<file path="config.mk">
export PLATFORM = ihp-sg13g2
export DESIGN_NAME = seq_multiplier_flat
export DESIGN_NICKNAME = d
export VERILOG_FILES = /design/src/rtl/seq_multiplier_pkg.sv /design/src/rtl/seq_multiplier_if.sv /design/src/rtl/seq_multiplier_ripple_adder.sv /design/src/rtl/seq_multiplier.sv /design/src/flat_wrapper.sv
export SDC_FILE = /design/constraint.sdc
export NUM_CORES = 1
export LEC_CHECK = 0
export ABC_AREA = 1
export ABC_CLOCK_PERIOD_IN_PS = 2900
export BUFFER_PORTS_ARGS = -buffer_cell sg13g2_buf_2
export CORE_UTILIZATION = 30
export DETAILED_ROUTE_END_ITERATION = 10
export GPL_ROUTABILITY_DRIVEN = 0
export PLACE_DENSITY_LB_ADDON = 0.08
export SLEW_MARGIN = 20
export SYNTH_ARGS = -nofsm -noshare
export SYNTH_HDL_FRONTEND = slang
export SYNTH_SLANG_ARGS = --single-unit
</file>
<file path="constraint.sdc">
create_clock -name clk_i -period 2.9 [get_ports clk_i]
set_input_delay 0.145 -clock clk_i [delete_from_list [all_inputs] [get_ports clk_i]]
set_output_delay 0.145 -clock clk_i [all_outputs]
set_load 0.02 [all_outputs]
</file>
<file path="src/rtl/seq_multiplier_pkg.sv">
// -----------------------------------------------------------------------------
// mult_pkg
// Shared types and constants for the sequential shift-and-add multiplier.
//   mult_state_t        : controller states (IDLE, CALC, DONE)
//   MULT_WIDTH_DEFAULT  : default operand width
// -----------------------------------------------------------------------------
package mult_pkg;

  typedef enum logic [1:0] {
    IDLE = 2'd0,
    CALC = 2'd1,
    DONE = 2'd2
  } mult_state_t;

  localparam int MULT_WIDTH_DEFAULT = 8;

endpackage : mult_pkg

</file>
<file path="src/rtl/seq_multiplier_if.sv">
// -----------------------------------------------------------------------------
// seq_multiplier_if
// Request/response bundle between a controller (master) and the sequential
// multiplier (slave).
//   start_i  : request, sampled by the multiplier only while idle
//   A_i      : multiplicand          (WIDTH)
//   B_i      : multiplier            (WIDTH)
//   signed_i : two's-complement mode (only when MULT_SIGNED_EN is defined)
//   busy_o   : multiplier not idle
//   done_o   : one-cycle pulse, P_o valid
//   P_o      : product register      (2*WIDTH)
// Optional feature macro: MULT_SIGNED_EN
// -----------------------------------------------------------------------------
interface seq_multiplier_if #(
  parameter int WIDTH = mult_pkg::MULT_WIDTH_DEFAULT
);

  logic               start_i;
  logic [WIDTH-1:0]   A_i;
  logic [WIDTH-1:0]   B_i;
`ifdef MULT_SIGNED_EN
  logic               signed_i;
`endif
  logic               busy_o;
  logic               done_o;
  logic [2*WIDTH-1:0] P_o;

`ifdef MULT_SIGNED_EN
  modport master (output start_i, A_i, B_i, signed_i,
                  input  busy_o, done_o, P_o);
  modport slave  (input  start_i, A_i, B_i, signed_i,
                  output busy_o, done_o, P_o);
`else
  modport master (output start_i, A_i, B_i,
                  input  busy_o, done_o, P_o);
  modport slave  (input  start_i, A_i, B_i,
                  output busy_o, done_o, P_o);
`endif

endinterface : seq_multiplier_if

</file>
<file path="src/rtl/seq_multiplier_ripple_adder.sv">
// -----------------------------------------------------------------------------
// ripple_adder
// N-bit ripple-carry adder built from a chain of full-adder cells.
//   a, b : addends (N)
//   cin  : carry into bit 0
//   sum  : result  (N)
//   cout : carry out of bit N-1
// -----------------------------------------------------------------------------
module ripple_adder #(
  parameter int N = 9
) (
  input  logic [N-1:0] a,
  input  logic [N-1:0] b,
  input  logic         cin,
  output logic [N-1:0] sum,
  output logic         cout
);

  logic [N:0] carry;

  assign carry[0] = cin;

  for (genvar i = 0; i < N; i++) begin : g_fa
    assign sum[i]     = a[i] ^ b[i] ^ carry[i];
    assign carry[i+1] = (a[i] & b[i]) | (carry[i] & (a[i] ^ b[i]));
  end

  assign cout = carry[N];

endmodule : ripple_adder

</file>
<file path="src/rtl/seq_multiplier.sv">
// -----------------------------------------------------------------------------
// seq_multiplier
// Shift-and-add multiplier: one multiplier bit per clock, one (WIDTH+1)-bit
// ripple adder reused every cycle. Result after WIDTH+1 cycles, next request
// accepted WIDTH+2 cycles after the previous one.
//   clk_i  : clock, rising edge
//   rst_ni : asynchronous active-low reset
//   bus    : seq_multiplier_if.slave (start/operands in, busy/done/product out)
// Optional feature macro: MULT_SIGNED_EN adds per-operation two's-complement
// mode via bus.signed_i; without it the block is unsigned only.
// -----------------------------------------------------------------------------
module seq_multiplier
  import mult_pkg::*;
#(
  parameter int WIDTH = MULT_WIDTH_DEFAULT
) (
  input  logic             clk_i,
  input  logic             rst_ni,
  seq_multiplier_if.slave  bus
);

  localparam int CNT_W = $clog2(WIDTH);

  mult_state_t        state;
  logic [WIDTH-1:0]   m;        // multiplicand
  logic [WIDTH-1:0]   q;        // multiplier, shifted out LSB first
  logic [WIDTH:0]     acc;      // upper partial product
  logic [CNT_W-1:0]   cnt;
  logic               busy;
  logic               done;
  logic [2*WIDTH-1:0] p;

  logic               last_step;
  logic               sub;      // final-step subtract of the MSB weight
  logic [WIDTH:0]     ext_m;
  logic [WIDTH:0]     addend;
  logic [WIDTH:0]     sum;
  logic               cout;
  logic               ext_msb;
  logic [2*WIDTH:0]   shifted;  // {ACC,Q} after this step's add and shift

  assign last_step = (cnt == CNT_W'(WIDTH - 1));

`ifdef MULT_SIGNED_EN
  logic sgn;

  // In signed mode the multiplier's MSB carries negative weight, so the last
  // partial product is subtracted: ACC + ~ext(M) + 1.
  assign ext_m   = {sgn & m[WIDTH-1], m};
  assign sub     = sgn & last_step & q[0];
  assign ext_msb = sgn ? sum[WIDTH] : cout;
`else
  assign ext_m   = {1'b0, m};
  assign sub     = 1'b0;
  assign ext_msb = cout;
`endif

  assign addend  = q[0] ? (sub ? ~ext_m : ext_m) : '0;

  ripple_adder #(
    .N (WIDTH + 1)
  ) u_adder (
    .a    (acc),
    .b    (addend),
    .cin  (sub),
    .sum  (sum),
    .cout (cout)
  );

  assign shifted = {ext_msb, sum, q[WIDTH-1:1]};

  // NOTE: every register below is updated with non-blocking assignments so
  // all state advances together on the edge, independent of statement order.
  always_ff @(posedge clk_i or negedge rst_ni) begin
    if (!rst_ni) begin
      state <= IDLE;
      m     <= '0;
      q     <= '0;
      acc   <= '0;
      cnt   <= '0;
      busy  <= 1'b0;
      done  <= 1'b0;
      p     <= '0;
`ifdef MULT_SIGNED_EN
      sgn   <= 1'b0;
`endif
    end else begin
      case (state)
        IDLE: begin
          done <= 1'b0;
          if (bus.start_i) begin
            state <= CALC;
            busy  <= 1'b1;
            m     <= bus.A_i;
            q     <= bus.B_i;
            acc   <= '0;
            cnt   <= '0;
`ifdef MULT_SIGNED_EN
            sgn   <= bus.signed_i;
`endif
          end
        end

        CALC: begin
          acc <= shifted[2*WIDTH:WIDTH];
          q   <= shifted[WIDTH-1:0];
          cnt <= cnt + CNT_W'(1);
          if (last_step) begin
            state <= DONE;
            done  <= 1'b1;
            p     <= shifted[2*WIDTH-1:0];
          end
        end

        DONE: begin
          state <= IDLE;
          busy  <= 1'b0;
          done  <= 1'b0;
        end

        default: begin
          state <= IDLE;
          busy  <= 1'b0;
          done  <= 1'b0;
        end
      endcase
    end
  end

  assign bus.busy_o = busy;
  assign bus.done_o = done;
  assign bus.P_o    = p;

endmodule : seq_multiplier

</file>
<file path="src/flat_wrapper.sv">
// flat-port wrapper written by rule: the top's interface ports become plain ports
module seq_multiplier_flat import mult_pkg::*;
#(
  parameter int WIDTH = MULT_WIDTH_DEFAULT
)
  (clk_i, rst_ni, bus_start_i, bus_A_i, bus_B_i, bus_busy_o, bus_done_o, bus_P_o);
  seq_multiplier_if #(.WIDTH(WIDTH)) bus_i ();
  input  logic clk_i;
  input  logic rst_ni;
  input wire logic [$bits(bus_i.start_i)-1:0] bus_start_i;
  input wire logic [$bits(bus_i.A_i)-1:0] bus_A_i;
  input wire logic [$bits(bus_i.B_i)-1:0] bus_B_i;
  output wire logic [$bits(bus_i.busy_o)-1:0] bus_busy_o;
  output wire logic [$bits(bus_i.done_o)-1:0] bus_done_o;
  output wire logic [$bits(bus_i.P_o)-1:0] bus_P_o;
  assign bus_i.start_i = bus_start_i;
  assign bus_i.A_i = bus_A_i;
  assign bus_i.B_i = bus_B_i;
  assign bus_busy_o = bus_i.busy_o;
  assign bus_done_o = bus_i.done_o;
  assign bus_P_o = bus_i.P_o;
  seq_multiplier #(.WIDTH(WIDTH)) u_core (.clk_i(clk_i), .rst_ni(rst_ni), .bus(bus_i));
endmodule
</file>
<file path="ihp-sg13g2_excerpts/config.mk">
# Excerpt of ihp-sg13g2/config.mk
# A value set with ?= is a default, which the design's own settings replace.
export DONT_USE_CELLS += \
sg13g2_lgcp_1 \
sg13g2_sighold \
sg13g2_slgcp_1 \
sg13g2_dfrbp_2
export IO_PLACER_V ?= Metal2
export IO_PLACER_H ?= Metal3
export MIN_ROUTING_LAYER    ?= Metal2
export MAX_ROUTING_LAYER    ?= Metal5
</file>
<file path="ihp-sg13g2_excerpts/tech.lef">
# Excerpt of ihp-sg13g2/lef/sg13g2_tech.lef
LAYER Metal2
  TYPE ROUTING ;
  DIRECTION VERTICAL ;
  PITCH 0.48 ;
  WIDTH 0.20 ;
END Metal2
LAYER Metal3
  TYPE ROUTING ;
  DIRECTION HORIZONTAL ;
  PITCH 0.42 ;
  WIDTH 0.20 ;
END Metal3
LAYER Metal4
  TYPE ROUTING ;
  DIRECTION VERTICAL ;
  PITCH 0.48 ;
  WIDTH 0.20 ;
END Metal4
LAYER Metal5
  TYPE ROUTING ;
  DIRECTION HORIZONTAL ;
  PITCH 0.42 ;
  WIDTH 0.20 ;
END Metal5
# Excerpt of ihp-sg13g2/lef/sg13g2_stdcell.lef
SITE CoreSite
  CLASS CORE ;
  SIZE 0.48 BY 3.78 ;
END CoreSite
</file>
<file path="ihp-sg13g2_excerpts/setRC.tcl">
# Excerpt of ihp-sg13g2/setRC.tcl
# kohm/um and pF/um, for estimates until the routed wires are extracted.
set_layer_rc -layer Metal2 -resistance 2.53519E-03 -capacitance 1.69121E-04
set_layer_rc -layer Metal3 -resistance 1.54329E-03 -capacitance 1.82832E-04
set_layer_rc -layer Metal4 -resistance 6.31424E-04 -capacitance 1.66454E-04
set_layer_rc -layer Metal5 -resistance 6.84051E-04 -capacitance 8.57431E-05
set_wire_rc -signal -resistance 2.07259E-03 -capacitance 1.73072E-04
set_wire_rc -clock -resistance 2.48603E-03 -capacitance 1.44812E-04
</file>
<file path="ihp-sg13g2_excerpts/cells.lib">
/* An excerpt, not the whole library; the values are those that the flow read. It holds, for a
   selection of cell families, the type with the most instances after synthesis (run 1). It also
   covers part of the worst setup path after layout (run 1). Some of that path's arcs have their
   delay table, with only the index points near the path's slews and loads. Everything else is left
   out. */
/* ihp-sg13g2/lib/sg13g2_stdcell_typ_1p20V_25C.lib */
library (sg13g2_stdcell_typ_1p20V_25C) {
  delay_model : table_lookup;
  capacitive_load_unit (1,pf);
  leakage_power_unit : "1pW";
  time_unit : "1ns";
  voltage_unit : "1V";
  input_threshold_pct_fall : 50;
  input_threshold_pct_rise : 50;
  nom_temperature : 25;
  nom_voltage : 1.2;
  output_threshold_pct_fall : 50;
  output_threshold_pct_rise : 50;
  slew_lower_threshold_pct_fall : 20;
  slew_lower_threshold_pct_rise : 20;
  slew_upper_threshold_pct_fall : 80;
  slew_upper_threshold_pct_rise : 80;
  operating_conditions (sg13g2_stdcell_typ_1p20V_25C) {
    process : 1;
    temperature : 25;
    voltage : 1.2;
  }
  lu_table_template (TIMING_DELAY_7x7ds1) {
    variable_1 : input_net_transition;
    variable_2 : total_output_net_capacitance;
  }
  cell (sg13g2_a21oi_1) {
    area : 9.072;
    cell_leakage_power : 114.477;
    pin (Y) {
      direction : "output";
      function : "!((A1*A2)+B1)";
    }
    pin (A1) {
      direction : "input";
      capacitance : 0.00301392;
    }
    pin (A2) {
      direction : "input";
      capacitance : 0.00304949;
    }
    pin (B1) {
      direction : "input";
      capacitance : 0.00287829;
    }
  }
  cell (sg13g2_buf_1) {
    area : 7.2576;
    pin (X) {
      direction : "output";
      function : "A";
      timing () {
        related_pin : "A";
        timing_sense : positive_unate;
        timing_type : combinational;
        cell_rise (TIMING_DELAY_7x7ds1) {
          index_1 ("0.0186, 0.0966");
          index_2 ("0.001, 0.0234, 0.039, 0.0648");
          values ( \
            "0.0497009, 0.115315, 0.158891, 0.230819", \
            "0.0829743, 0.149228, 0.192875, 0.26469" \
          );
        }
      }
    }
    pin (A) {
      direction : "input";
      capacitance : 0.00226339;
    }
  }
  cell (sg13g2_dfrbpq_1) {
    area : 48.9888;
    cell_leakage_power : 510.516;
    pin (Q) {
      direction : "output";
      function : "IQ";
      timing () {
        related_pin : "CLK";
        timing_sense : non_unate;
        timing_type : rising_edge;
        cell_rise (TIMING_DELAY_7x7ds1) {
          index_1 ("0.0186, 0.0966");
          index_2 ("0.001, 0.0234");
          values ( \
            "0.156312, 0.221556", \
            "0.193883, 0.259702" \
          );
        }
      }
    }
    pin (CLK) {
      direction : "input";
      capacitance : 0.00276968;
    }
    pin (D) {
      direction : "input";
      capacitance : 0.00141962;
    }
    pin (RESET_B) {
      direction : "input";
      capacitance : 0.00508666;
    }
    ff (IQ,IQN) {
      clear : "RESET_B'";
      clocked_on : "CLK";
      next_state : "D";
    }
  }
  cell (sg13g2_inv_1) {
    area : 5.4432;
    cell_leakage_power : 63.0032;
    pin (Y) {
      direction : "output";
      function : "!(A)";
    }
    pin (A) {
      direction : "input";
      capacitance : 0.00286745;
    }
  }
  cell (sg13g2_nand2_1) {
    area : 7.2576;
    cell_leakage_power : 81.2456;
    pin (Y) {
      direction : "output";
      function : "!(A*B)";
    }
    pin (A) {
      direction : "input";
      capacitance : 0.00288593;
    }
    pin (B) {
      direction : "input";
      capacitance : 0.00297812;
    }
  }
  cell (sg13g2_nand2_2) {
    area : 10.8864;
    pin (Y) {
      direction : "output";
      function : "!(A*B)";
      timing () {
        related_pin : "A";
        timing_sense : negative_unate;
        timing_type : combinational;
        cell_rise (TIMING_DELAY_7x7ds1) {
          index_1 ("0.0186, 0.0966");
          index_2 ("0.001, 0.0468, 0.078");
          values ( \
            "0.0204448, 0.0866931, 0.130066", \
            "0.0389719, 0.129352, 0.17423" \
          );
        }
      }
    }
    pin (A) {
      direction : "input";
      capacitance : 0.00559162;
    }
    pin (B) {
      direction : "input";
      capacitance : 0.00571313;
    }
  }
  cell (sg13g2_o21ai_1) {
    area : 9.072;
    cell_leakage_power : 126.64;
    pin (Y) {
      direction : "output";
      function : "!((A1+A2)*B1)";
      timing () {
        related_pin : "A1";
        timing_sense : negative_unate;
        timing_type : combinational;
        cell_rise (TIMING_DELAY_7x7ds1) {
          index_1 ("0.0966, 0.174");
          index_2 ("0.001, 0.0234");
          values ( \
            "0.0953483, 0.256032", \
            "0.113884, 0.283765" \
          );
        }
      }
    }
    pin (A1) {
      direction : "input";
      capacitance : 0.00337155;
    }
    pin (A2) {
      direction : "input";
      capacitance : 0.0033406;
    }
    pin (B1) {
      direction : "input";
      capacitance : 0.00320963;
    }
  }
}
</file>
# Word level (Yosys, flattened, before mapping)
# Index checks and enable logic that the tools add are counted.
# W data, S select, Z words.
dict set report word_totals {
  regBits 48
  in_bits 19
  output_inout_bits 18
  elab_cells 77
}
dict set report op_classes {
  n_addsub 1
  eq_ne 4
  n_mux 14
  n_bitwise 43
  n_reduce_logical 7
}
# operator n
set ops {}
lappend ops {{$pmux W9 S2} 1}
lappend ops {{$and A1 B1 Y1} 16}
lappend ops {{$mux W8} 2}
lappend ops {{$pmux W8 S2} 1}
lappend ops {{$xor A1 B1 Y1} 16}
lappend ops {{$reduce_and A2 Y1} 5}
lappend ops {{$mux W9} 1}
lappend ops {{$or A1 B1 Y1} 8}
lappend ops {{$pmux W3 S2} 1}
lappend ops {{$mux W2} 2}
lappend ops {{$pmux W2 S2} 1}
lappend ops {{$add A3 B1 Y3 const B} 1}
lappend ops {{$eq A3 B3 Y1 const B} 1}
lappend ops {{$mux W1} 3}
lappend ops {{$mux W3} 1}
lappend ops {{$eq A2 B1 Y1 const B} 1}
lappend ops {{$logic_not A2 Y1} 1}
lappend ops {{$ne A2 B1 Y1 const B} 1}
lappend ops {{$ne A2 B2 Y1 const B} 1}
lappend ops {{$pmux W1 S2} 1}
lappend ops {{$reduce_bool A2 Y1} 1}
lappend ops {{$and A1 B1 Y1 const B} 1}
lappend ops {{$not A1 Y1} 1}
lappend ops {{$xor A1 B1 Y1 const B} 1}

# Depth between registers and ports, before layout
# Gate-level depths: netlist (run 1).
dict set report logic_depth {
  word_depth 19
  depth_mapped 18
}

# Hierarchy
# From an unflattened synthesis (run 1), not the netlist that was laid out.
dict set report hier_totals {
  cells_unflattened 300
  hier_area_um2 4436.2
}
# module instances cells_each area_per_inst_um2 seq_area_each_um2
set by_module_without_submodules {}
lappend by_module_without_submodules {seq_multiplier 1 251 3906.4 2351.5}
lappend by_module_without_submodules {ripple_adder 1 49 529.8 0.0}

# Worst setup path after synthesis (run 1)
# No wires, ideal clock.
dict set report synth_timing {
  path_kind {reg2reg}
  start {register u_core.q[0]}
  end {register u_core.acc[7]}
  arrival_ps 1260
  slack_ps 1522
  stages_incl_launch_ff 18
  path_buffers 1
  period_less_slack_ps 1378
  path_cell_list {dfrbpq_1 > buf_16 > nand3_1 > o21ai_1 > nand2_1 > nand2_2 > nand2_2 > nand2_2 > nand2_2 > nand2_2 > nand2_2 > nand2_2 > nand2_2 > nand2_2 > nand2_2 > nand3_1 > nand3_1 > nand2_1}
}
dict set report synth_between {
  elab_chain_len 18
}
# item line_no
set synth_rtl {}
lappend synth_rtl {{start, declared} seq_multiplier.sv:26} ;# logic [WIDTH-1:0] q;
lappend synth_rtl {{start signal, assigned} seq_multiplier.sv:95} ;# q <= bus.B_i;
lappend synth_rtl {{start signal, assigned} seq_multiplier.sv:106} ;# q <= shifted[WIDTH-1:0];
lappend synth_rtl {{$mux W8 *} seq_multiplier.sv:58} ;# assign addend = q[0] ? (sub ? ~ext_m : ext_m) : '0;
lappend synth_rtl {{$and A1 B1 Y1 or $xor A1 B1 Y1 (tied branches)} seq_multiplier_ripple_adder.sv:25} ;# assign carry[i+1] = (a[i] & b[i]) | (carry[i] & (a[i] ^ b[i]));
lappend synth_rtl {{$and A1 B1 Y1} seq_multiplier_ripple_adder.sv:25}
lappend synth_rtl {{$or A1 B1 Y1} seq_multiplier_ripple_adder.sv:25}
lappend synth_rtl {{$and A1 B1 Y1} seq_multiplier_ripple_adder.sv:25}
lappend synth_rtl {{$or A1 B1 Y1} seq_multiplier_ripple_adder.sv:25}
lappend synth_rtl {{$and A1 B1 Y1} seq_multiplier_ripple_adder.sv:25}
lappend synth_rtl {{$or A1 B1 Y1} seq_multiplier_ripple_adder.sv:25}
lappend synth_rtl {{(+2 left out)} --}
lappend synth_rtl {{$and A1 B1 Y1} seq_multiplier_ripple_adder.sv:25}
lappend synth_rtl {{$or A1 B1 Y1} seq_multiplier_ripple_adder.sv:25}
lappend synth_rtl {{$and A1 B1 Y1} seq_multiplier_ripple_adder.sv:25}
lappend synth_rtl {{$or A1 B1 Y1} seq_multiplier_ripple_adder.sv:25}
lappend synth_rtl {{$and A1 B1 Y1} seq_multiplier_ripple_adder.sv:25}
lappend synth_rtl {{$or A1 B1 Y1 *} seq_multiplier_ripple_adder.sv:25}
lappend synth_rtl {{$xor A1 B1 Y1 *} seq_multiplier_ripple_adder.sv:24} ;# assign sum[i] = a[i] ^ b[i] ^ carry[i];
lappend synth_rtl {{$pmux W9 S2 *} seq_multiplier.sv:88} ;# case (state)
lappend synth_rtl {{end signal, assigned} seq_multiplier.sv:105} ;# acc <= shifted[2*WIDTH:WIDTH];
lappend synth_rtl {{end, declared} seq_multiplier.sv:27} ;# logic [WIDTH:0] acc;
# Every way passes the cells marked *; elsewhere a longest branch is shown, timed or not.
# A chain may end at the register's enable or synchronous reset.

# Worst setup path after layout (run 1)
# Same ends and word-level chain as after synthesis.

# Cells and area after synthesis (run 1), for the excerpt's cell types
# lib_cell n area_um2
set synth_cells_by_type {}
lappend synth_cells_by_type {dfrbpq_1 48 2351.5}
lappend synth_cells_by_type {nand2_1 30 217.7}
lappend synth_cells_by_type {o21ai_1 29 263.1}
lappend synth_cells_by_type {inv_1 21 114.3}
lappend synth_cells_by_type {a21oi_1 20 181.4}
lappend synth_cells_by_type {nand2_2 12 130.6}
lappend synth_cells_by_type {buf_1 8 58.1}
lappend synth_cells_by_type {{other types (12)} 65 760.0}
lappend synth_cells_by_type {total 233 4076.7}

# Cell delays on the worst setup path of the routed design (run 1)
# With extracted wires. A load is pins plus wire; the timer also models wire resistance, so a delay can differ from the table's value at that load.
dict set report layout_launch {
  path_kind {reg2reg}
  launch_clk_at_ns 0.2332
}
# lib_cell pins edge_in_out input_wire_delay_ns input_slew_ns fanout load_pF cell_delay_ns t_out_ns
set layout_arcs {}
lappend layout_arcs {dfrbpq_1 {CLK to Q} {rise to rise} 0.0000 0.0466 3 0.0106 0.1978 0.4310}
lappend layout_arcs {buf_1 {A to X} {rise to rise} 0.0001 0.0524 8 0.0315 0.1524 0.5834}
lappend layout_arcs {nand3_1 {A to Y} {rise to fall} 0.0003 0.1342 3 0.0135 0.1648 0.7485}
lappend layout_arcs {o21ai_1 {A1 to Y} {fall to rise} 0.0001 0.1441 3 0.0116 0.1854 0.9340}
lappend layout_arcs {nand2_1 {A to Y} {rise to fall} 0.0001 0.1516 1 0.0060 0.0905 1.0246}
lappend layout_arcs {nand2_2 {A to Y} {fall to rise} 0.0000 0.0661 3 0.0139 0.0544 1.0791}
lappend layout_arcs {nand2_2 {A to Y} {rise to fall} 0.0001 0.0557 1 0.0060 0.0499 1.1291}
lappend layout_arcs {nand2_2 {A to Y} {fall to rise} 0.0000 0.0364 3 0.0135 0.0442 1.1734}
lappend layout_arcs {nand2_2 {A to Y} {rise to fall} 0.0001 0.0561 1 0.0064 0.0507 1.2242}
lappend layout_arcs {nand2_2 {A to Y} {fall to rise} 0.0001 0.0372 3 0.0153 0.0473 1.2715}
lappend layout_arcs {nand2_2 {A to Y} {rise to fall} 0.0002 0.0590 1 0.0063 0.0514 1.3231}
lappend layout_arcs {nand2_2 {A to Y} {fall to rise} 0.0001 0.0375 3 0.0140 0.0453 1.3684}
lappend layout_arcs {nand2_2 {A to Y} {rise to fall} 0.0001 0.0567 1 0.0059 0.0498 1.4183}
lappend layout_arcs {nand2_2 {A to Y} {fall to rise} 0.0000 0.0362 2 0.0129 0.0432 1.4615}
lappend layout_arcs {nand2_2 {A to Y} {rise to fall} 0.0001 0.0550 2 0.0101 0.0594 1.5210}
lappend layout_arcs {nand3_1 {A to Y} {fall to rise} 0.0000 0.0465 2 0.0083 0.0572 1.5783}
lappend layout_arcs {nand3_1 {B to Y} {rise to fall} 0.0000 0.0746 1 0.0033 0.0863 1.6646}
lappend layout_arcs {nand2_1 {A to Y} {fall to rise} 0.0000 0.0622 1 0.0017 0.0369 1.7016}
dict set report layout_capture {
  arrival_ns 1.7016
  t_required_ns 3.0182
  slack_ns 1.3167
}

==> results of run 1 <==
-- power by group through the flow --
stage | Combinational [W] | Sequential (W) | Clock [W]
after floorplan | 0.000571 | 0.00146 | 0
after global placement | 0.000812 | 0.00143 | 0
after detailed placement | 0.000811 | 0.00143 | 0
after CTS | 0.000816 | 0.00142 | 0.000267
after global routing | 0.000918 | 0.00144 | 0.000290
final | 0.000794 | 0.00141 | 0.000256
-- sequential cells by signal (all words and copies together), names as in the netlist --
| signal | flops |
|---|---|
| u_core.cnt | 3 |
| u_core.state | 2 |
| u_core.acc | 9 |
| u_core.bus.busy_o | 1 |
| u_core.bus.done_o | 1 |
| u_core.q | 8 |
| u_core.bus.P_o | 16 |
| u_core.m | 8 |
-- how the worst max path moves through the flow --
| stage | end | startpoint | cells past startpoint |
|---|---|---|---|
| final | u_core.acc[7]$_DFFE_PN0P_ | u_core.q[0]$_DFFE_PN0P_ | 17 |
| after global routing | u_core.acc[8]$_DFFE_PN0P_ | u_core.q[0]$_DFFE_PN0P_ | 17 |
| after CTS | u_core.acc[8]$_DFFE_PN0P_ | u_core.q[0]$_DFFE_PN0P_ | 17 |
| after detailed placement | u_core.acc[7]$_DFFE_PN0P_ | u_core.q[0]$_DFFE_PN0P_ | 17 |
| after global placement | u_core.bus.P_o[15]$_DFFE_PN0P_ | u_core.q[0]$_DFFE_PN0P_ | 17 |
| after floorplan | u_core.acc[7]$_DFFE_PN0P_ | u_core.q[0]$_DFFE_PN0P_ | 17 |
-- synthesized netlist by cell type (all sizes together) (3+ instances only) --
cell,number
buf,10
a21oi,20
nor2,19
inv,23
dfrbpq,48
nand2,42
a22oi,6
nor3,3
mux2,9
nand3,12
nor2b,8
o21ai,29
-- metrics by stage --
| step | cells | utilization (%) |
|---|---|---|
| after floorplan | 233 | - |
| final | 288 | 34.4 |
| after CTS | 288 | 34.4 |
| after global placement | 279 | 33.4 |
| after global routing | 288 | 34.4 |
| after detailed placement | 279 | 33.4 |
-- per-layer routing --
layer / track usage [%] / vias to the layer above
Metal2: 11.2 / 716
Metal1: - / 915
Metal4: 0 / 0
Metal3: 7.72 / 2
Metal5: 0 / -
-- critical path, stage by stage (launching register included) --
cell,delay (ns)
dfrbpq_1,0.20
buf_1,0.15
nand3_1,0.16
o21ai_1,0.19
nand2_1,0.09
nand2_2,0.05
nand2_2,0.05
nand2_2,0.04
nand2_2,0.05
nand2_2,0.05
nand2_2,0.05
nand2_2,0.05
nand2_2,0.05
nand2_2,0.04
nand2_2,0.06
nand3_1,0.06
nand3_1,0.09
nand2_1,0.04
-- kinds of logic after synthesis --
| kind of cell | synth area share, % |
|---|---|
| AO/OA/AOI/OAI | 13.1 |
| XOR/XNOR | 0.712 |
| buffers and inverters | 6.81 |
| flip-flops | 57.7 |
| multiplexers | 4.01 |
| AND/OR/NAND/NOR | 17.7 |
-- final cells by class --
class	instances	area, um2
clock buffers	9	131
fillers	886	8640
flip-flops and latches	48	2350
inverters	23	129
multi-input cells	152	1450
repair buffers	56	472
==> impl_metrics.py, run 1 <==
metrics = {
    "run_status": {
        "status": "finished clean",
    },
    "clock_network": {
        "cts.htree.levels": 3,
        "ctsRootBufferMaster": "buf_4",
        "clock_path_buffers": 2,
        "hold_buffers": 0,
        "clk_pin_slew_worst_paths_ns": 0.05,
        "numCtsBuffers": 9,
        "cts_tree": "built",
        "post-cts-setup-buffers": 0,
        "cts.repair.resized": 0,
        "clk_latency_ns": 0.23,
        "cts_sinks": 48,
    },
    "run": {
        "max_cap_viol_count": 0,
    },
    "global_routing": {
        "grt_pass1_wl_um": 11600,
        "grt_max_degree": 9,
        "first_global_vias": 1801,
        "track_usage_pct": 4.63,
        "grt_overflow_total": 0,
        "antenna_found_initial": 0,
    },
    "yosys": {
        "synth-seq-cells": 48,
        "syn_area_mm2": 0.00408,
        "yosysSeqAreaShare_pct": 57.7,
        "synth_nets": 252,
        "yosys.area.top_type": "dfrbpq_1",
        "synth.distinct_cells": 19,
        "ys.flop_type": "dfrbpq_1",
        "avgSynthCellArea_um2": 17.5,
        "synth_top_area_share_pct": 57.7,
        "yosys_warnings": 1,
        "syn-instance-count": 233,
        "yosys-top-cells-area": "dfrbpq_1, o21ai_1, nand2_1",
    },
    "floorplanning": {
        "die_h_um": 152,
        "fp.dieArea_mm2": 0.0230,
        "rows": 30,
        "die_x_um": 152,
        "num_tap_cells": 0,
        "coreArea_mm2": 0.0132,
        "io_pins": 37,
        "start_util_pct": 31.0,
    },
    "min_path": {
        "hold_start": "bus_B_i[4]",
        "holdPathEnd": "u_core.q[4]$_DFFE_PN0P_",
        "hold-path-cell-count": 3,
        "hp-class": "in2reg",
    },
    "final_layout": {
        "layout_common_cells": "dfrbpq_1, buf_2, nand2_1",
        "nets": 309,
        "drive_above_1_share_pct": 22.9,
        "final_area_mm2": 0.00453,
        "areaGrowthSynthToFinish_pct": 11.1,
        "layout_commonest_cell": "dfrbpq_1",
        "diodes": 0,
    },
    "worst_setup_path": {
        "critPathRequiredTime_ns": 3.02,
        "cp.arrival_ns": 1.70,
        "r2r-end": "u_core.acc[7]$_DFFE_PN0P_",
        "reg2reg_depth": 17,
        "critical_path_class": "reg2reg",
        "r2r-start": "u_core.q[0]$_DFFE_PN0P_",
        "rrSetupSlack_ns": 1.32,
        "critPathLaunchType": "flip-flop",
        "cp_max_fo": 8,
        "endpoint_kind": "flip-flop",
    },
    "sta": {
        "setup_ws_ns": 1.32,
        "fin_crit_sh_pct": 54.6,
        "hold_slack_ns": 0.0846,
        "drv_fanout": 0,
        "setup_violations": 0,
        "finalHoldViolations": 0,
        "max_slew_margin_pct": 87.4,
        "tns_ns": 0,
        "tightest_slew_ns": 0.317,
        "rsz0062_at_grt": "false",
        "period_needed_ns": 1.58,
        "final_max_slew_viol_count": 0,
        "fmax_mhz": 632,
        "skew_ns": 0.00354,
    },
    "power": {
        "switchingPower_w": 0.000728,
        "p_int_w": 0.00173,
        "vdd_drop_max_uv": 6440,
        "p_per_area_mw_per_mm2": 544,
        "p_sw_share_pct": 29.6,
        "power_frac_comb_pct": 32.2,
        "p_leak_nw": 555,
        "clkPwrFrac_pct": 10.4,
        "fin_total_pwr_w": 0.00246,
        "pwr-share-seq_pct": 57.4,
    },
    "routing": {
        "top_layer": "Metal4",
        "dr.pass1.iters": 4,
        "drcViolationCount": 0,
        "wl_metal3_um": 3430,
        "wl_per_cell_um": 25.3,
        "wl_metal4_um": 2,
        "wl_metal2_um": 3860,
        "vias": 1633,
        "viasPerCell": 5.67,
        "drt-initial-drc-count": 53,
        "totalWireLength_um": 7300,
        "detail-route-antenna-nets": 0,
    },
    "placed_design": {
        "dpl.hpwl_um": 5580,
        "dpl_worst_slack_ns": 1.32,
        "placed_area_mm2": 0.00440,
        "numPortBuffers": 36,
    },
}
(Power assumes the default switching activity.)
==> run 2: changes to the inputs <==
ABC_AREA = 0   (was 1)
ABC_CLOCK_PERIOD_IN_PS = 1300   (was 2900)
clock period = 1.3 ns   (was 2.9 ns; I/O delays follow)
==> impl_metrics.py, run 2 <==
metrics = {
    "run_status": {
        "status": "finished clean",
    },
    "global_routing": {
        "grt_pass1_wl_um": 16500,
        "first_global_vias": 2500,
        "track_usage_pct": 5.53,
        "grt_max_degree": 9,
        "antenna_found_initial": 0,
        "grt_overflow_total": 0,
    },
    "yosys": {
        "ys.flop_type": "dfrbpq_1",
        "syn_area_mm2": 0.00487,
        "yosys.area.top_type": "dfrbpq_1",
        "synth.distinct_cells": 34,
        "yosys_warnings": 1,
        "ys_top_cells_by_count": "dfrbpq_1, nand2_1, o21ai_1",
        "synth_nets": 323,
        "yosys-top-cells-area": "dfrbpq_1, o21ai_1, nand2_1",
        "yosysSeqAreaShare_pct": 48.3,
        "avgSynthCellArea_um2": 16.0,
        "synth-seq-cells": 48,
        "synth_most_common_cell": "dfrbpq_1",
        "syn-instance-count": 304,
        "synth_top_area_share_pct": 48.3,
    },
    "min_path": {
        "hold-path-cell-count": 2,
        "hold_start": "bus_A_i[2]",
        "holdPathEnd": "u_core.m[2]$_DFFE_PN0P_",
        "hp-class": "in2reg",
    },
    "routing": {
        "drcViolationCount": 0,
        "drt-initial-drc-count": 116,
        "wl_per_cell_um": 25.9,
        "dr.pass1.iters": 4,
        "vias": 2390,
        "wl_metal4_um": 69,
        "wl_metal2_um": 5480,
        "viasPerCell": 6.01,
        "detail-route-antenna-nets": 0,
        "wl_metal3_um": 4770,
        "totalWireLength_um": 10300,
    },
    "sta": {
        "finalHoldViolations": 0,
        "rsz0062_at_grt": "true",
        "tightest_slew_ns": 0.278,
        "setup_ws_ns": 0.0274,
        "fmax_mhz": 786,
        "final_max_slew_viol_count": 0,
        "period_needed_ns": 1.27,
        "setup_violations": 0,
        "fin_crit_sh_pct": 97.9,
        "max_slew_margin_pct": 88.9,
        "drv_fanout": 0,
        "skew_ns": 0.00713,
    },
    "final_layout": {
        "layout_commonest_cell": "buf_1",
        "drive_above_1_share_pct": 16.1,
        "final_area_mm2": 0.00567,
        "areaGrowthSynthToFinish_pct": 16.6,
        "largest_register_ffs": 16,
        "diodes": 0,
        "layout_common_cells": "buf_1, dfrbpq_1, buf_2",
        "fin_util_pct": 35.9,
        "nets": 419,
    },
    "worst_setup_path": {
        "r2r-start": "u_core.m[1]$_DFFE_PN0P_",
        "critPathRequiredTime_ns": 1.42,
        "path_buf_inv": 0,
        "endpoint_kind": "flip-flop",
        "slowest_delay_ns": 0.25,
        "cp_slowest_cell": "or4_1",
        "critical_path_class": "reg2reg",
        "reg2reg_depth": 6,
        "cp_max_fo": 4,
        "cp_cell_sequence": "a22oi_1 > or4_1 > a221oi_1 > o21ai_1 > a221oi_1 > o21ai_1",
        "r2r-end": "u_core.acc[7]$_DFFE_PN0P_",
        "path_delay_family": "compound AO/OA/AOI/OAI gates",
        "cp.arrival_ns": 1.39,
        "cp.depth": 6,
        "rrSetupSlack_ns": 0.03,
        "critPathLaunchType": "flip-flop",
    },
    "power": {
        "pwr-share-seq_pct": 51.0,
        "vdd_drop_max_uv": 9600,
        "switchingPower_w": 0.00207,
        "p_int_w": 0.00425,
        "clkPwrFrac_pct": 9.3,
        "p_sw_share_pct": 32.7,
        "p_per_area_mw_per_mm2": 1110,
        "p_leak_nw": 653,
        "power_frac_comb_pct": 39.6,
    },
    "floorplanning": {
        "die_x_um": 162,
        "die_h_um": 162,
        "coreArea_mm2": 0.0158,
        "io_pins": 37,
        "rows": 33,
        "num_tap_cells": 0,
        "start_util_pct": 30.8,
        "fp.dieArea_mm2": 0.0264,
    },
    "placed_design": {
        "numPortBuffers": 36,
        "placed_area_mm2": 0.00542,
        "dpl_worst_slack_ns": 0.0401,
        "dpl.hpwl_um": 8060,
    },
    "clock_network": {
        "ctsRootBufferMaster": "buf_4",
        "cts_tree": "built",
        "numCtsBuffers": 9,
        "cts_sinks": 48,
        "clk_pin_slew_worst_paths_ns": 0.05,
        "clk_latency_ns": 0.23,
        "cts.htree.levels": 3,
        "clock_path_buffers": 2,
    },
    "run": {
        "max_cap_viol_count": 0,
    },
}
run 2: changes by cell type after synthesis, moves of 5 or more:
cell,delta
and2_1,+10
nand2_2,-11
nand2_1,+11
a21o_1,+7
a221oi_1,+7
nor2b_2,-5
o21ai_1,+9
nor3_1,+9
run 2: cells by family after synthesis:
kind of cell    after synthesis  share of synthesized area [%]
buf+inv                      35                           6.56
simple gates                118                           20.8
mux                          13                           4.85
xor+xnor                      8                           2.39
flops                        48                           48.3
compound gates               82                           17.1
run 2: power by group through the flow:
stage	sequential [W]	clock (W)	combinational (W)
after floorplan	0.00331	0	0.00165
after global placement	0.00325	0	0.00250
after detailed placement	0.00325	0	0.00249
after CTS	0.00322	0.000619	0.00251
after global routing	0.00329	0.000682	0.00283
final	0.00323	0.000590	0.00250
run 2: worst reg2reg max path: cells and delay by family (launching register included):
kind | cells | stage delay, ns
AOI/OAI and AO/OA | 5 | 0.71
DFF | 1 | 0.20
and+or+nand+nor | 1 | 0.25
run 2: per-layer routing:
metal   part of all wire [%]  track usage [%]  vias to the layer above
Metal1                     -                -                     1289
Metal2                    53             13.6                     1085
Metal3                    46             9.01                       16
Metal4                  0.67                0                        0
Metal5                     0                0                        -
run 2: area by class of cell:
type	instances	area [um2]
fill	1054	10100
sequential	48	2360
multi-input combinational	221	2200
timing repair buffer	101	878
clock buffer	9	131
inverter	19	107
run 2: how the worst max path moves through the flow:
stage                               from                         to  slack [ns]
4_1_cts          u_core.m[2]$_DFFE_PN0P_  u_core.acc[7]$_DFFE_PN0P_        0.03
3_3_place_gp   u_core.acc[3]$_DFFE_PN0P_  u_core.acc[7]$_DFFE_PN0P_        0.05
6_report         u_core.m[1]$_DFFE_PN0P_  u_core.acc[7]$_DFFE_PN0P_        0.03
2_1_floorplan  u_core.acc[1]$_DFFE_PN0P_  u_core.acc[7]$_DFFE_PN0P_        0.17
3_5_place_dp     u_core.m[2]$_DFFE_PN0P_  u_core.acc[7]$_DFFE_PN0P_        0.04
5_1_grt        u_core.acc[3]$_DFFE_PN0P_  u_core.acc[7]$_DFFE_PN0P_       -0.04
run 2: timing repair:
item                                    4_1_cts  5_1_grt
hold buffers                                  5        0
endpoints found under the setup margin        0        9
resized for setup                             0        5
setup buffers                                 0        4
hold endpoints to repair                      5        0
run 2: per-stage QoR:
| stage | hold slack (ns) | TNS (ns) | cells | total power, W |
|---|---|---|---|---|
| finish | 0.0228 | 0 | 398 | 0.00632 |
| global route | 0.000808 | -0.141 | 398 | 0.00681 |
| CTS | 0.00929 | 0 | 394 | 0.00635 |
| detailed placement | 0.230 | 0 | 380 | 0.00574 |
| global placement | 0.225 | 0 | 380 | 0.00576 |
| floorplan | 0.161 | 0 | 304 | 0.00496 |
==> run 3: changes to the inputs <==
ABC_CLOCK_PERIOD_IN_PS = 1600   (was 1300)
CELL_PAD_IN_SITES_DETAIL_PLACEMENT = 1   (was default)
CELL_PAD_IN_SITES_GLOBAL_PLACEMENT = 2   (was default)
clock period = 1.6 ns   (was 1.3 ns; I/O delays follow)
==> impl_metrics.py, run 3 (synthesis gave the netlist of run 2 again) <==
metrics = {
    "run_status": {
        "status": "finished clean",
    },
    "floorplanning": {
        "rows": 33,
        "start_util_pct": 30.8,
        "die_h_um": 162,
        "die_x_um": 162,
        "io_pins": 37,
        "coreArea_mm2": 0.0158,
        "num_tap_cells": 0,
        "fp.dieArea_mm2": 0.0264,
    },
    "worst_setup_path": {
        "cp_cell_sequence": "a21o_1 > a21oi_2 > nand2_1 > a221oi_1 > xnor2_1 > o21ai_1",
        "rrSetupSlack_ns": 0.17,
        "critical_path_class": "reg2reg",
        "endpoint": "u_core.acc[5]$_DFFE_PN0P_",
        "path_buf_inv": 0,
        "reg2reg_depth": 6,
        "cp_slowest_cell": "dfrbpq_1",
        "cp_max_fo": 7,
        "path_delay_family": "compound AO/OA/AOI/OAI gates",
        "cp.arrival_ns": 1.51,
        "r2r-end": "u_core.acc[5]$_DFFE_PN0P_",
        "endpoint_kind": "flip-flop",
        "critPathRequiredTime_ns": 1.68,
        "r2r-start": "u_core.acc[2]$_DFFE_PN0P_",
        "slowest_delay_ns": 0.24,
        "cp.depth": 6,
        "critPathLaunchType": "flip-flop",
        "crit_start": "u_core.acc[2]$_DFFE_PN0P_",
    },
    "placed_design": {
        "dpl.hpwl_um": 8420,
        "numPortBuffers": 36,
        "placed_area_mm2": 0.00524,
    },
    "clock_network": {
        "cts.htree.levels": 3,
        "clock_path_buffers": 2,
        "hold_buffers": 1,
        "cts.repair.resized": 0,
        "ctsRootBufferMaster": "buf_4",
        "post-cts-setup-buffers": 0,
        "cts_sinks": 48,
        "clk_latency_ns": 0.23,
        "cts_tree": "built",
        "clk_pin_slew_worst_paths_ns": 0.05,
        "numCtsBuffers": 9,
    },
    "power": {
        "vdd_drop_max_uv": 8110,
        "p_sw_share_pct": 33.7,
        "switchingPower_w": 0.00171,
        "power_frac_comb_pct": 37.7,
        "p_per_area_mw_per_mm2": 933,
        "pwr-share-seq_pct": 52.8,
        "p_leak_nw": 638,
        "p_int_w": 0.00336,
        "clkPwrFrac_pct": 9.5,
    },
    "sta": {
        "skew_ns": 0.00575,
        "fin_crit_sh_pct": 89.1,
        "rsz0062_at_grt": "false",
        "max_slew_margin_pct": 86.8,
        "setup_violations": 0,
        "final_max_slew_viol_count": 0,
        "fmax_mhz": 701,
        "tns_ns": 0,
        "period_needed_ns": 1.43,
        "finalHoldViolations": 0,
        "drv_fanout": 0,
        "tightest_slew_ns": 0.331,
    },
    "final_layout": {
        "areaGrowthSynthToFinish_pct": 11.7,
        "diodes": 0,
        "nets": 391,
        "layout_common_cells": "dfrbpq_1, nand2_1, o21ai_1, buf_2, buf_1",
        "drive_above_1_share_pct": 15.1,
        "largest_register_ffs": 16,
        "final_area_mm2": 0.00543,
        "fin_util_pct": 34.4,
        "layout_commonest_cell": "dfrbpq_1",
    },
    "routing": {
        "drcViolationCount": 0,
        "wl_metal4_um": 14,
        "viasPerCell": 6.29,
        "wl_per_cell_um": 29.5,
        "vias": 2329,
        "wl_metal3_um": 4910,
        "drt-initial-drc-count": 83,
        "totalWireLength_um": 10900,
        "wl_metal2_um": 6000,
        "dr.pass1.iters": 4,
        "detail-route-antenna-nets": 0,
    },
    "global_routing": {
        "first_global_vias": 2606,
        "grt_pass1_wl_um": 17300,
        "grt_overflow_total": 0,
        "antenna_found_initial": 0,
        "grt_max_degree": 9,
        "track_usage_pct": 5.85,
    },
    "run": {
        "max_cap_viol_count": 0,
    },
    "min_path": {
        "hp-class": "in2reg",
    },
}
==> run 3: how the worst min path moves through the flow <==
stage | start | endpoint | slack (ns) | cells after the start
after floorplan | rst_ni | u_core.acc[0]$_DFFE_PN0P_ | 0.18 | 0
after global placement | bus_A_i[3] | u_core.m[3]$_DFFE_PN0P_ | 0.24 | 3
after detailed placement | bus_A_i[3] | u_core.m[3]$_DFFE_PN0P_ | 0.24 | 3
after CTS | bus_A_i[3] | u_core.m[3]$_DFFE_PN0P_ | 0.0003 | 3
after global routing | bus_A_i[1] | u_core.m[1]$_DFFE_PN0P_ | 0.002 | 3
final | bus_A_i[1] | u_core.m[1]$_DFFE_PN0P_ | 0.03 | 3
==> run 3: worst min-delay path, cell delays in order <==
cell,delay [ns]
buf_2,0.06
nand2_1,0.04
o21ai_1,0.05
==> run 3: layout make-up <==
| cell class | instances | area [um2] |
|---|---|---|
| fill | 1144 | 10400 |
| sequential | 48 | 2350 |
| multi-input combinational | 221 | 2200 |
| timing repair buffer | 73 | 650 |
| clock buffer | 9 | 131 |
| inverter | 19 | 107 |
==> run 3: layer usage <==
layer   up-vias  GRT usage [%]  part of all wire (%)
Metal5        -              0                     0
Metal4        0              0                  0.13
Metal3        6           9.39                    45
Metal2     1092           14.6                    55
Metal1     1231              -                     -
==> run 3: power groups by stage <==
stage | Clock (W) | Combinational, W | Sequential (W)
2_1_floorplan | 0 | 0.00134 | 0.00269
3_3_place_gp | 0 | 0.00193 | 0.00271
3_5_place_dp | 0 | 0.00192 | 0.00271
4_1_cts | 0.000504 | 0.00193 | 0.00269
5_1_grt | 0.000552 | 0.00216 | 0.00274
6_report | 0.000483 | 0.00191 | 0.00268
==> run 3: stage by stage <==
step                      total power (W)  hold WS [ns]  std cells  worst slack (ns)
after floorplan                   0.00403         0.176        304             0.467
after global placement            0.00464         0.244        357             0.185
after detailed placement          0.00463         0.244        357             0.213
after CTS                         0.00513      0.000341        367             0.191
after global routing              0.00545       0.00224        370            0.0351
final                             0.00507        0.0283        370             0.174
